`config.mk`:
```
export PLATFORM = ihp-sg13g2
export DESIGN_NAME = seq_gen
export DESIGN_NICKNAME = d
export VERILOG_FILES = /design/src/rtl/seq_gen.sv
export SDC_FILE = /design/constraint.sdc
export NUM_CORES = 1
export LEC_CHECK = 0
export BUFFER_PORTS_ARGS = -buffer_cell sg13g2_buf_2
export CORE_ASPECT_RATIO = 1.1
export CORE_MARGIN = 22
export CORE_UTILIZATION = 30
export CTS_BUF_LIST = sg13g2_buf_4
export DETAILED_ROUTE_END_ITERATION = 7
export SKIP_LAST_GASP = 1
export SLEW_MARGIN = 30
export SYNTH_ARGS = -nofsm -noshare
export SYNTH_HDL_FRONTEND = slang
export SYNTH_SLANG_ARGS = --single-unit
```
`constraint.sdc`:
```
create_clock -name clk -period 1.8 [get_ports clk]
set_input_delay 0 -clock clk [delete_from_list [all_inputs] [get_ports clk]]
set_output_delay 0 -clock clk [all_outputs]
set_load 0.05 [all_outputs]
```
`src/rtl/seq_gen.sv`:
```
// -----------------------------------------------------------------------------
// seq_gen: serial pattern transmitter.
//
// A job (pattern, bit length, repeat count) is loaded through a valid/ready
// handshake and then shifted out MSB-first, one bit per clock, with the
// repetitions sent back-to-back. A one-cycle done pulse marks the end of a job.
// The serial output feeds the din input of the 110 / 1101 sequence detectors.
//
// Ports:
//   clk        in   clock, all logic on the rising edge
//   rst        in   synchronous active-high reset
//   load_valid in   request to load a new job
//   load_ready out  high only in IDLE
//   pattern    in   [WIDTH] pattern bits, bit len-1 sent first
//   len        in   [LEN_W] bits per repetition (0 or >WIDTH means WIDTH)
//   reps       in   [CNT_W] repetitions (0 means 1)
//   abort      in   terminates a job in progress
//   dout       out  serial data bit
//   dout_valid out  dout carries a pattern bit this cycle
//   busy       out  job in progress
//   done       out  one-cycle pulse after the last bit of a job
//   dbg_state  out  [2] current FSM state (0 IDLE, 1 SHIFT, 2 DONE)
//
// Handshake: a job is accepted on a rising clock edge where load_valid and
// load_ready are both high. load_ready is registered and is high exactly in
// IDLE, so the producer may hold load_valid with stable fields until that
// edge; anything presented while load_ready is low is ignored.
// -----------------------------------------------------------------------------
module seq_gen #(
    parameter int WIDTH = 8,
    parameter int LEN_W = 4,
    parameter int CNT_W = 4
) (
    input  logic             clk,
    input  logic             rst,
    input  logic             load_valid,
    output logic             load_ready,
    input  logic [WIDTH-1:0] pattern,
    input  logic [LEN_W-1:0] len,
    input  logic [CNT_W-1:0] reps,
    input  logic             abort,
    output logic             dout,
    output logic             dout_valid,
    output logic             busy,
    output logic             done,
    output logic [1:0]       dbg_state
);

    typedef enum logic [1:0] {
        S_IDLE  = 2'd0,
        S_SHIFT = 2'd1,
        S_DONE  = 2'd2
    } state_e;

    localparam logic [LEN_W-1:0] LEN_MAX  = LEN_W'(WIDTH);
    localparam logic [LEN_W-1:0] LEN_ONE  = LEN_W'(1);
    localparam logic [CNT_W-1:0] CNT_ONE  = CNT_W'(1);
    localparam logic [WIDTH-1:0] BIT0_SEL = WIDTH'(1);

    state_e           state_q, state_d;
    logic [WIDTH-1:0] pat_q, pat_d;
    logic [LEN_W-1:0] len_q, len_d;      // effective length L
    logic [CNT_W-1:0] reps_q, reps_d;    // effective repeat count N
    logic [LEN_W-1:0] idx_q, idx_d;      // index of the bit being presented
    logic [CNT_W-1:0] rep_q, rep_d;      // current repetition, 1..N
    logic             dout_q, dout_d;
    logic             dout_valid_q, dout_valid_d;
    logic             busy_q, busy_d;
    logic             done_q, done_d;
    logic             load_ready_q, load_ready_d;

    logic [LEN_W-1:0] len_eff;
    logic [CNT_W-1:0] reps_eff;
    logic [WIDTH-1:0] sel_pat;

    always_comb begin
        // Field normalisation applied at accept time.
        len_eff  = ((len == '0) || (len > LEN_MAX)) ? LEN_MAX : len;
        reps_eff = (reps == '0) ? CNT_ONE : reps;

        state_d      = state_q;
        pat_d        = pat_q;
        len_d        = len_q;
        reps_d       = reps_q;
        idx_d        = idx_q;
        rep_d        = rep_q;
        dout_valid_d = dout_valid_q;
        busy_d       = busy_q;
        done_d       = 1'b0;
        load_ready_d = load_ready_q;
        // On the accept edge the pattern register is not loaded yet, so the
        // first bit is taken straight from the input.
        sel_pat      = pat_q;

        case (state_q)
            S_IDLE: begin
                // abort is deliberately not looked at here.
                if (load_valid) begin
                    state_d      = S_SHIFT;
                    pat_d        = pattern;
                    len_d        = len_eff;
                    reps_d       = reps_eff;
                    idx_d        = len_eff - LEN_ONE;
                    rep_d        = CNT_ONE;
                    sel_pat      = pattern;
                    dout_valid_d = 1'b1;
                    busy_d       = 1'b1;
                    load_ready_d = 1'b0;
                end
            end
            S_SHIFT: begin
                if (abort) begin
                    state_d      = S_IDLE;
                    dout_valid_d = 1'b0;
                    busy_d       = 1'b0;
                    load_ready_d = 1'b1;
                end else if (idx_q == '0) begin
                    if (rep_q == reps_q) begin
                        state_d      = S_DONE;
                        dout_valid_d = 1'b0;
                        busy_d       = 1'b0;
                        done_d       = 1'b1;
                    end else begin
                        // Wrap to the MSB of the next repetition, no gap.
                        rep_d = rep_q + CNT_ONE;
                        idx_d = len_q - LEN_ONE;
                    end
                end else begin
                    idx_d = idx_q - LEN_ONE;
                end
            end
            S_DONE: begin
                state_d      = S_IDLE;
                load_ready_d = 1'b1;
            end
            default: begin
                state_d      = S_IDLE;
                dout_valid_d = 1'b0;
                busy_d       = 1'b0;
                load_ready_d = 1'b1;
            end
        endcase

        // dout is registered: it carries the bit selected for the next cycle
        // and is forced low whenever the next state is not SHIFT.
        dout_d = (state_d == S_SHIFT) ? |(sel_pat & (BIT0_SEL << idx_d)) : 1'b0;
    end

    always_ff @(posedge clk) begin
        if (rst) begin
            state_q      <= S_IDLE;
            pat_q        <= '0;
            len_q        <= '0;
            reps_q       <= '0;
            idx_q        <= '0;
            rep_q        <= '0;
            dout_q       <= 1'b0;
            dout_valid_q <= 1'b0;
            busy_q       <= 1'b0;
            done_q       <= 1'b0;
            load_ready_q <= 1'b1;
        end else begin
            state_q      <= state_d;
            pat_q        <= pat_d;
            len_q        <= len_d;
            reps_q       <= reps_d;
            idx_q        <= idx_d;
            rep_q        <= rep_d;
            dout_q       <= dout_d;
            dout_valid_q <= dout_valid_d;
            busy_q       <= busy_d;
            done_q       <= done_d;
            load_ready_q <= load_ready_d;
        end
    end

    assign dout       = dout_q;
    assign dout_valid = dout_valid_q;
    assign busy       = busy_q;
    assign done       = done_q;
    assign load_ready = load_ready_q;
    assign dbg_state  = state_q;

endmodule

```
==> reports/results.tsv, run 1 <==
metric	value	unit
initial antenna violation count	0	
Mapped Cells	188	
total clock sinks	30	
CTS root buffer	buf_4	
static leakage	0.390	uW
Routed Antenna Nets	0	
final worst-path cycle share	81.1	%
Clock Pin Slew Worst Setup and Hold Paths	0.04	ns
Total Routing Usage GR	3.74	%
antenna cells	0	
total grt overflow	0	
Arr. time, crit path	1.55	ns
pins over their fanout limit	0	
TritonCTS buffer count	9	
share of cells above drive strength 1	17.4	%
yosys warns	1	
crit path cell chain	nand2b_1, nor3_1, a22oi_1, nand2_2, mux4_1, o21ai_1, a21oi_2	
Iter 0 DRT Violations	37	
sequential share of power	61.9	%
Max-cap violations	0	
clock skew	0.00405	ns
Layout Nets	284	
Slew Viols, Final	0	
slowest stage delay, CP	0.27	ns
Max Freq	0.685	GHz
Comb power frac	16.1	%
Synth cell types	31	
P_sw	309	uW
Clock Latency Late Sink	0.22	ns
total internal power	1260	uW
clock buffer depth	2	
area delta synth->final	23.5	%
DR DRC count	0	
VDD IR max	2850	uV
Design Power	1570	uW
starting utilization of the core area	31.3	%
Critical Path Fanout Max	8	
largest net degree at the start of global routing	9	
RSZ-0062 raised after global routing	no	
Placed Instances	243	
Final Hold Viols	0	
clock share of power	22.1	%
x dimension of the die	140	um
HPWL after detailed placement	4190	um
critical path class	flip-flop to flip-flop	
nature of the critical path startpoint	flip-flop	
post-synthesis register bit count	30	
num rows	27	
Hold Path Class	input port to flip-flop	
Tmin final	1.46	ns
Seq/Total Area, Yosys	48.0	%
post-synth design cell area	0.00306	mm2
CP delay by family, top	simple AND/OR/NAND/NOR gates	
die footprint	0.0211	mm2
post-cts resize count	0	
relative slew slack	87.9	%
vias in the first global route	1506	
syn_area_per_cell	16.3	um2
CTS tree	done	
H-tree levels	3	
Power Dens Cells	414	mW/mm2
final wirelength	5350	um
final setup fails	0	
Die Y	150	um
WP buf/inv	0	
Setup TNS	0	ns
DR WL/cell	20.3	um
Tap Cells	0	
Placer Congestion	0.481	
outcome	completed	
Slew @ Worst Pin	0.303	ns
I/O pin cnt	27	
first drt pass iteration count	4	
core area	0.00980	mm2
CP max-delay cell	dfrbpq_1	
Post-CTS Hold Buffers	10	
Switching Share	19.7	%
input/output buffers	26	
element type at the critical path end	flip-flop	
final non-filler cell total	264	
critical path data required time	1.89	ns
via count	1387	
first-pass GRT wire length	8680	um
Vias/cell	5.25	
post-CTS setup buffers	0	
-- placed cells by master, fill, tap and decap left out, drive strengths merged --
| cell type | instances |
|---|---|
| a21o | 1 |
| a21oi | 17 |
| a221oi | 2 |
| a22oi | 2 |
| and2 | 4 |
| buf | 45 |
| dfrbpq | 30 |
| dlygate4sd3 | 10 |
| inv | 11 |
| mux2 | 6 |
| mux4 | 3 |
| nand2 | 24 |
| nand2b | 7 |
| nand3 | 1 |
| nand3b | 2 |
| nand4 | 1 |
| nor2 | 19 |
| nor2b | 9 |
| nor3 | 14 |
| nor4 | 3 |
| o21ai | 7 |
| or2 | 5 |
| tiehi | 30 |
| xnor2 | 8 |
| xor2 | 3 |
-- through the flow --
stage | cell area (um2) | utilization, % | setup WS (ns) | hold slack, ns
6_report | 3780 | 38.6 | 0.340 | 0.0251
4_1_cts | 3780 | 38.6 | 0.335 | 0.0169
5_1_grt | 3780 | 38.6 | 0.224 | 0.0155
3_3_place_gp | 3480 | 35.5 | 0.379 | 0.180
2_1_floorplan | 3270 | - | 0.425 | 0.0601
3_5_place_dp | 3480 | 35.5 | 0.360 | 0.184
-- tightest hold or removal path, stage by stage --
cell and delay, ns:
buf_2 0.05, nor3_1 0.04, nor3_1 0.08
-- area by class of cell --
cell class                 instances  area, um2
fill                             641       6010
tie                               30        218
clock inverter                     2       10.9
timing repair buffer              46        472
inverter                           9       49.0
clock buffer                       9        131
multi-input combinational        138       1440
sequential                        30       1470
-- power by group through the flow --
stage               combinational, uW  sequential, uW  clock [uW]
detailed placement                239             979           0
CTS                               253             970         355
finish                            252             969         346
global route                      278             973         383
global placement                  235             979           0
floorplan                         175             989           0
-- path summary, 6_finish.rpt --
check             cells after the start         start  slack [ns]        end
setup / recovery                      7  dbg_state[0]        0.34       dout
hold / removal                        3       reps[0]        0.03  reps_q[0]
setup reg to reg                      7  dbg_state[0]        0.34       dout
hold reg to reg                       2      pat_q[0]        0.30   pat_q[0]
-- synth_stat cells (all sizes together) --
library cell | n | area [um2]
dfrbpq | 30 | 1470
nand2 | 24 | 178
nor2 | 19 | 138
a21oi | 17 | 160
nor3 | 14 | 127
buf | 10 | 103
inv | 9 | 49.0
nor2b | 9 | 85.3
xnor2 | 8 | 116
nand2b | 7 | 63.5
o21ai | 7 | 63.5
mux2 | 6 | 118
or2 | 5 | 50.8
and2 | 4 | 36.3
mux4 | 3 | 114
nor4 | 3 | 32.7
xor2 | 3 | 43.5
a221oi | 2 | 29.0
a22oi | 2 | 21.7
nand3b | 2 | 25.4
a21o | 1 | 12.7
nand3 | 1 | 9.07
nand4 | 1 | 10.9
tiehi | 1 | 7.26
-- layer usage --
layer   up-vias  global-route usage (%)  routed length, um
Metal1      775                       -                  -
Metal2      602                    9.04               2790
Metal3       10                    6.27               2530
Metal4        0                       0                 34
Metal5        -                       0                  0
-- flip-flops by register name, summed over array words and instances (netlist names), 2 cells and up --
register / flops
reps_q: 4
idx_q: 4
pat_q: 8
len_q: 4
dbg_state: 2
rep_q: 4
-- cells by family (layout without fill, tap and decap cells) --
family,after synthesis,after routing,share of synthesized area [%]
flip-flops,30,30,48.0
AND/OR/NAND/NOR,89,89,24.7
AO/OA/AOI/OAI,29,29,9.35
multiplexers,9,9,7.58
buffers and inverters,19,66,4.97
other,1,30,0.237
XOR/XNOR,11,11,5.21
No activity file was read; power rests on OpenSTA's default activity.
==> inputs of run 2 (changes only) <==
- clock period: 1.8 -> 1.22 ns (I/O delays scaled with it)
==> run 2 against run 1 <==
The run now ends with negative setup slack unresolved; clock-buffer cell count unchanged; hold slack got worse by 0.0012 ns; utilization increased by 4.2 points; sequential share of layout area decreased by 3.5 points; final cell count increased by 18%; routed wire length increased by 7.9%; global-route usage increased by 0.37 points; sequential power increased by 48%; non-clock buffer count increased by 42; via count increased by 12%; clock skew increased by 0.0030 ns; maximum frequency increased by 14%; critical endpoint unchanged; largest power group unchanged.
==> reports/results.tsv, run 2 (synthesized netlist as in run 1, its figures left out) <==
metric	value	unit
die footprint	0.0211	mm2
largest net degree at the start of global routing	9	
Tap Cells	0	
final wirelength	5770	um
num rows	27	
I/O pin cnt	27	
TritonCTS buffer count	9	
detailed-routing wirelength on Metal2	3010	um
DR DRC count	0	
Comb power frac	18.5	%
total internal power	1920	uW
nature of the critical path startpoint	flip-flop	
total grt overflow	0	
fillers	615	
Arr. time, crit path	1.38	ns
Layout Nets	326	
Switching Share	20.8	%
DR WL Metal4	74	um
Total Routing Usage GR	4.11	%
area delta synth->final	37.0	%
crit path cell chain	xnor2_1, nand4_1, buf_2, a22oi_1, nand2_2, mux4_1, o21ai_1, a21oi_2	
critical path class	flip-flop to flip-flop	
slowest stage delay, CP	0.23	ns
share of cells above drive strength 1	20.9	%
Max-cap violations	0	
relative slew slack	91.2	%
Routed Antenna Nets	0	
utilization after layout	42.9	%
pins over their fanout limit	0	
outcome	finished with violations	
final setup fails	2	
HPWL after detailed placement	4470	um
fin worst setup slack	-0.0617	ns
element type at the critical path end	flip-flop	
static leakage	0.369	uW
P_sw	503	uW
number of flip-flops in the largest register	8	
clock skew	0.00701	ns
Die Y	150	um
total clock sinks	30	
CP max-delay cell	mux4_1	
clock buffer depth	2	
Placer Congestion	0.482	
commonest non-fill, non-tap cell in the layout	buf_1	
Max Freq	0.780	GHz
Hold Path Class	input port to flip-flop	
Biggest register	pat_q	
H-tree levels	3	
Iter 0 DRT Violations	73	
initial antenna violation count	0	
core area	0.00980	mm2
Critical Path Fanout Max	3	
DR WL/cell	18.5	um
final worst-path cycle share	105	%
sequential share of power	59.0	%
via count	1549	
critical path data required time	1.32	ns
Tmin final	1.28	ns
WP buf/inv	1	
Vias/cell	4.98	
first-pass GRT wire length	9530	um
Slew @ Worst Pin	0.220	ns
vias in the first global route	1688	
clock share of power	22.5	%
Final Hold Viols	0	
failing checks	negative setup slack	
Design Power	2420	uW
first drt pass iteration count	4	
Power Dens Cells	576	mW/mm2
VDD IR max	5130	uV
Hold WS	0.0239	ns
Finished Cell Area	0.00420	mm2
CTS root buffer	buf_4	
Clock Latency Late Sink	0.22	ns
CTS tree	done	
CP delay by family, top	compound AO/OA/AOI/OAI gates	
most frequent cells in the layout	buf_1 (47), tiehi (30), buf_2 (29), nand2_1 (23), dfrbpq_1 (23)	
Area after DPL	0.00376	mm2
Slew Viols, Final	0	
x dimension of the die	140	um
Clock Pin Slew Worst Setup and Hold Paths	0.04	ns
RSZ-0062 raised after global routing	yes	
input/output buffers	26	
Metal3 routed WL	2650	um
starting utilization of the core area	31.3	%
antenna cells	0	
run 2: cell count changes in the layout (fill, tap and decap cells not counted), sizes merged:
| cell | change |
|---|---|
| dlygate4sd3 | +1 |
| buf | +41 |
| inv | +5 |
run 2: stage by stage:
step,cells,setup TNS [ns],worst slack [ns]
CTS,310,-0.0899,-0.0620
detailed placement,278,-0.0935,-0.0570
global placement,278,-0.0650,-0.0417
floorplan,217,-0.0395,-0.0395
finish,311,-0.121,-0.0617
global route,311,-0.553,-0.152
run 2: final timing paths:
| path | from | end | cells after the start | slack (ns) |
|---|---|---|---|---|
| setup / recovery | rep_q[1] | dout | 8 | -0.06 |
| hold / removal | len[3] | len_q[2] | 3 | 0.02 |
| setup reg to reg | rep_q[1] | dout | 8 | -0.06 |
| hold reg to reg | busy | busy | 2 | 0.30 |
run 2: metal layers:
metal	part of all wire, %	vias to the layer above	GRT usage [%]
Metal5	0.43	-	0
Metal1	-	870	-
Metal2	52	660	9.90
Metal3	46	15	6.91
Metal4	1.3	4	0
run 2: worst register-to-register path, stage delays in order (launching register included):
cell and delay (ns):
dfrbpq_2 0.19, xnor2_1 0.09, nand4_1 0.15, buf_2 0.12
a22oi_1 0.14, nand2_2 0.12, mux4_1 0.23, o21ai_1 0.07
a21oi_2 0.07
run 2: final cells by class:
| cell class | instances | area (um2) | area share (%) |
|---|---|---|---|
| Clock buffer | 9 | 131 | 3.11 |
| Clock inverter | 7 | 38.1 | 0.908 |
| Inverter | 9 | 49.0 | 1.17 |
| Multi-Input combinational cell | 138 | 1480 | 35.3 |
| Sequential cell | 30 | 1480 | 35.3 |
| Tie cell | 30 | 218 | 5.19 |
| Timing Repair Buffer | 88 | 798 | 19.0 |
run 2: repair_timing:
item                       in CTS  in global routing
hold buffers                   11                  0
resized for setup               4                  7
pin swaps                       2                  6
hold endpoints to repair       14                  0
setup buffers                   5                  1
setup endpoints to repair       3                  7
run 2: power groups by stage:
stage / clock network (uW) / logic [uW] / registers [uW]
2_1_floorplan: 0 / 259 / 1460
3_3_place_gp: 0 / 400 / 1440
3_5_place_dp: 0 / 405 / 1440
4_1_cts: 569 / 436 / 1430
5_1_grt: 621 / 489 / 1430
6_report: 544 / 448 / 1430
==> inputs of run 3 (changes only) <==
- CTS_BUF_LIST: sg13g2_buf_4 -> not set
- PLACE_DENSITY: not set -> 0.46
==> run 3 against run 2 <==
The run still ends with negative setup slack unresolved; routed wire length rose by 1.8%; flip-flop and latch count did not move; clock power rose by 6.2%; combinational power rose by 2%; sequential power barely moved; power rose by 1.8%; global-route usage rose by 0.097 points; critical path type unchanged; largest power group unchanged.
==> reports/results.tsv, run 3 (synthesized netlist as in run 1, its figures left out) <==
metric	value	unit
critical path data required time	1.32	ns
vias in the first global route	1630	
Layout Nets	317	
share of cells above drive strength 1	23.2	%
Clock Pin Slew Worst Setup and Hold Paths	0.04	ns
num rows	27	
most frequent cells in the layout	buf_1 (39), buf_2 (33), tiehi (30), dfrbpq_1 (23), nand2_1 (22)	
Vias/cell	4.93	
Placed Instances	273	
clock buffer depth	2	
detailed-routing wirelength on Metal2	3020	um
VDD IR max	5050	uV
H-tree levels	3	
Critical Path Fanout Max	3	
pins over their fanout limit	0	
critical path class	flip-flop to flip-flop	
element type at the critical path end	flip-flop	
commonest non-fill, non-tap cell in the layout	buf_1	
final worst-path cycle share	110	%
Tmin final	1.34	ns
HPWL after detailed placement	4520	um
Hold Path Class	input port to flip-flop	
failing checks	negative setup slack	
Max-cap violations	0	
fin worst setup slack	-0.117	ns
utilization after layout	42.4	%
Reg2Reg Depth	8	
input/output buffers	26	
highest routed metal layer	Metal4	
crit path cell chain	xnor2_1, nand4_1, buf_2, a22oi_1, nand2_2, mux4_1, o21ai_1, a21oi_2	
DR WL/cell	19.4	um
first-pass GRT wire length	9600	um
total grt overflow	0	
x dimension of the die	140	um
Iter 0 DRT Violations	50	
Total Routing Usage GR	4.21	%
relative slew slack	91.9	%
CTS tree	done	
WP buf/inv	1	
r2r setup slk	-0.12	ns
final non-filler cell total	302	
CP max-delay cell	mux4_1	
CP delay by family, top	simple AND/OR/NAND/NOR gates	
DR DRC count	0	
slowest stage delay, CP	0.22	ns
core area	0.00980	mm2
antenna cells	0	
nature of the critical path startpoint	flip-flop	
Worst Hold End	len_q[1]	
Setup TNS	-0.128	ns
min-delay src	len[3]	
Biggest register	pat_q	
Arr. time, crit path	1.44	ns
TritonCTS buffer count	9	
Die Y	150	um
Clock Latency Late Sink	0.23	ns
hold depth	3	
static leakage	0.366	uW
Slew Viols, Final	0	
final setup fails	2	
die footprint	0.0211	mm2
Tap Cells	0	
Metal3 routed WL	2790	um
area delta synth->final	35.6	%
final wirelength	5870	um
Max Freq	0.748	GHz
Routed Antenna Nets	0	
clock skew	0.00654	ns
RR Startpoint	rep_q[0]	
number of flip-flops in the largest register	8	
total clock sinks	30	
RSZ-0062 raised after global routing	yes	
end of the worst register-to-register path	dout	
Final Hold Viols	0	
largest net degree at the start of global routing	9	
DR WL Metal4	62	um
starting utilization of the core area	31.3	%
initial antenna violation count	0	
CTS root buffer	buf_4	
outcome	finished with violations	
first drt pass iteration count	3	
I/O pin cnt	27	
via count	1490	
Slew @ Worst Pin	0.204	ns
Placer Congestion	0.495	
Power Dens Cells	593	mW/mm2
run 3: cell types whose count changed in the layout (fill, tap and decap cells not counted), sizes merged:
cell	delta
buf	-3
dlygate4sd3	-1
inv	-5
run 3: repair_timing:
action                                 4_1_cts  5_1_grt
setup endpoints to repair                    3        7
endpoints found under the hold margin       11        0
gates resized for setup                      1       13
setup buffers                                1        4
pin swaps                                    2        9
hold buffers                                10        0
run 3: worst max path at each step:
stage                   start   end  slack, ns  cells after the start
floorplan            rep_q[2]  dout      -0.04                      8
detailed placement  reps_q[2]  dout      -0.11                      8
global route         rep_q[3]  dout      -0.21                      8
CTS                  rep_q[1]  dout      -0.12                      8
global placement    reps_q[2]  dout      -0.06                      8
finish               rep_q[0]  dout      -0.12                      8
run 3: cell type report:
type	instances	area [um2]
Clock buffer	14	167
Clock inverter	2	10.9
Fill cell	648	5640
Inverter	9	49.0
Multi-Input combinational cell	138	1470
Sequential cell	30	1480
Tie cell	30	218
Timing Repair Buffer	79	757
run 3: per-layer routing:
metal,up-vias,track usage (%)
Metal5,-,0
Metal4,0,0
Metal3,11,7.42
Metal2,630,9.68
Metal1,849,-
run 3: power by group:
group	switching, uW	internal, uW
Sequential	20.6	1410
Clock	258	320
Combinational	225	233
run 3: worst reg2reg max path: stages, from the launching register on:
cell	delay [ns]
dfrbpq_1	0.19
xnor2_1	0.10
nand4_1	0.19
buf_2	0.14
a22oi_1	0.12
nand2_2	0.12
mux4_1	0.22
o21ai_1	0.07
a21oi_2	0.06
run 3: through the flow:
| step | cell area [um2] | worst slack [ns] | hold slack [ns] | power (uW) |
|---|---|---|---|---|
| 3_3_place_gp | 3730 | -0.0585 | 0.181 | 1850 |
| 3_5_place_dp | 3730 | -0.113 | 0.182 | 1850 |
| 4_1_cts | 4090 | -0.120 | 0.0100 | 2460 |
| 2_1_floorplan | 3290 | -0.0395 | 0.0601 | 1720 |
| 5_1_grt | 4160 | -0.209 | 0.0118 | 2590 |
| 6_report | 4160 | -0.117 | 0.0215 | 2460 |
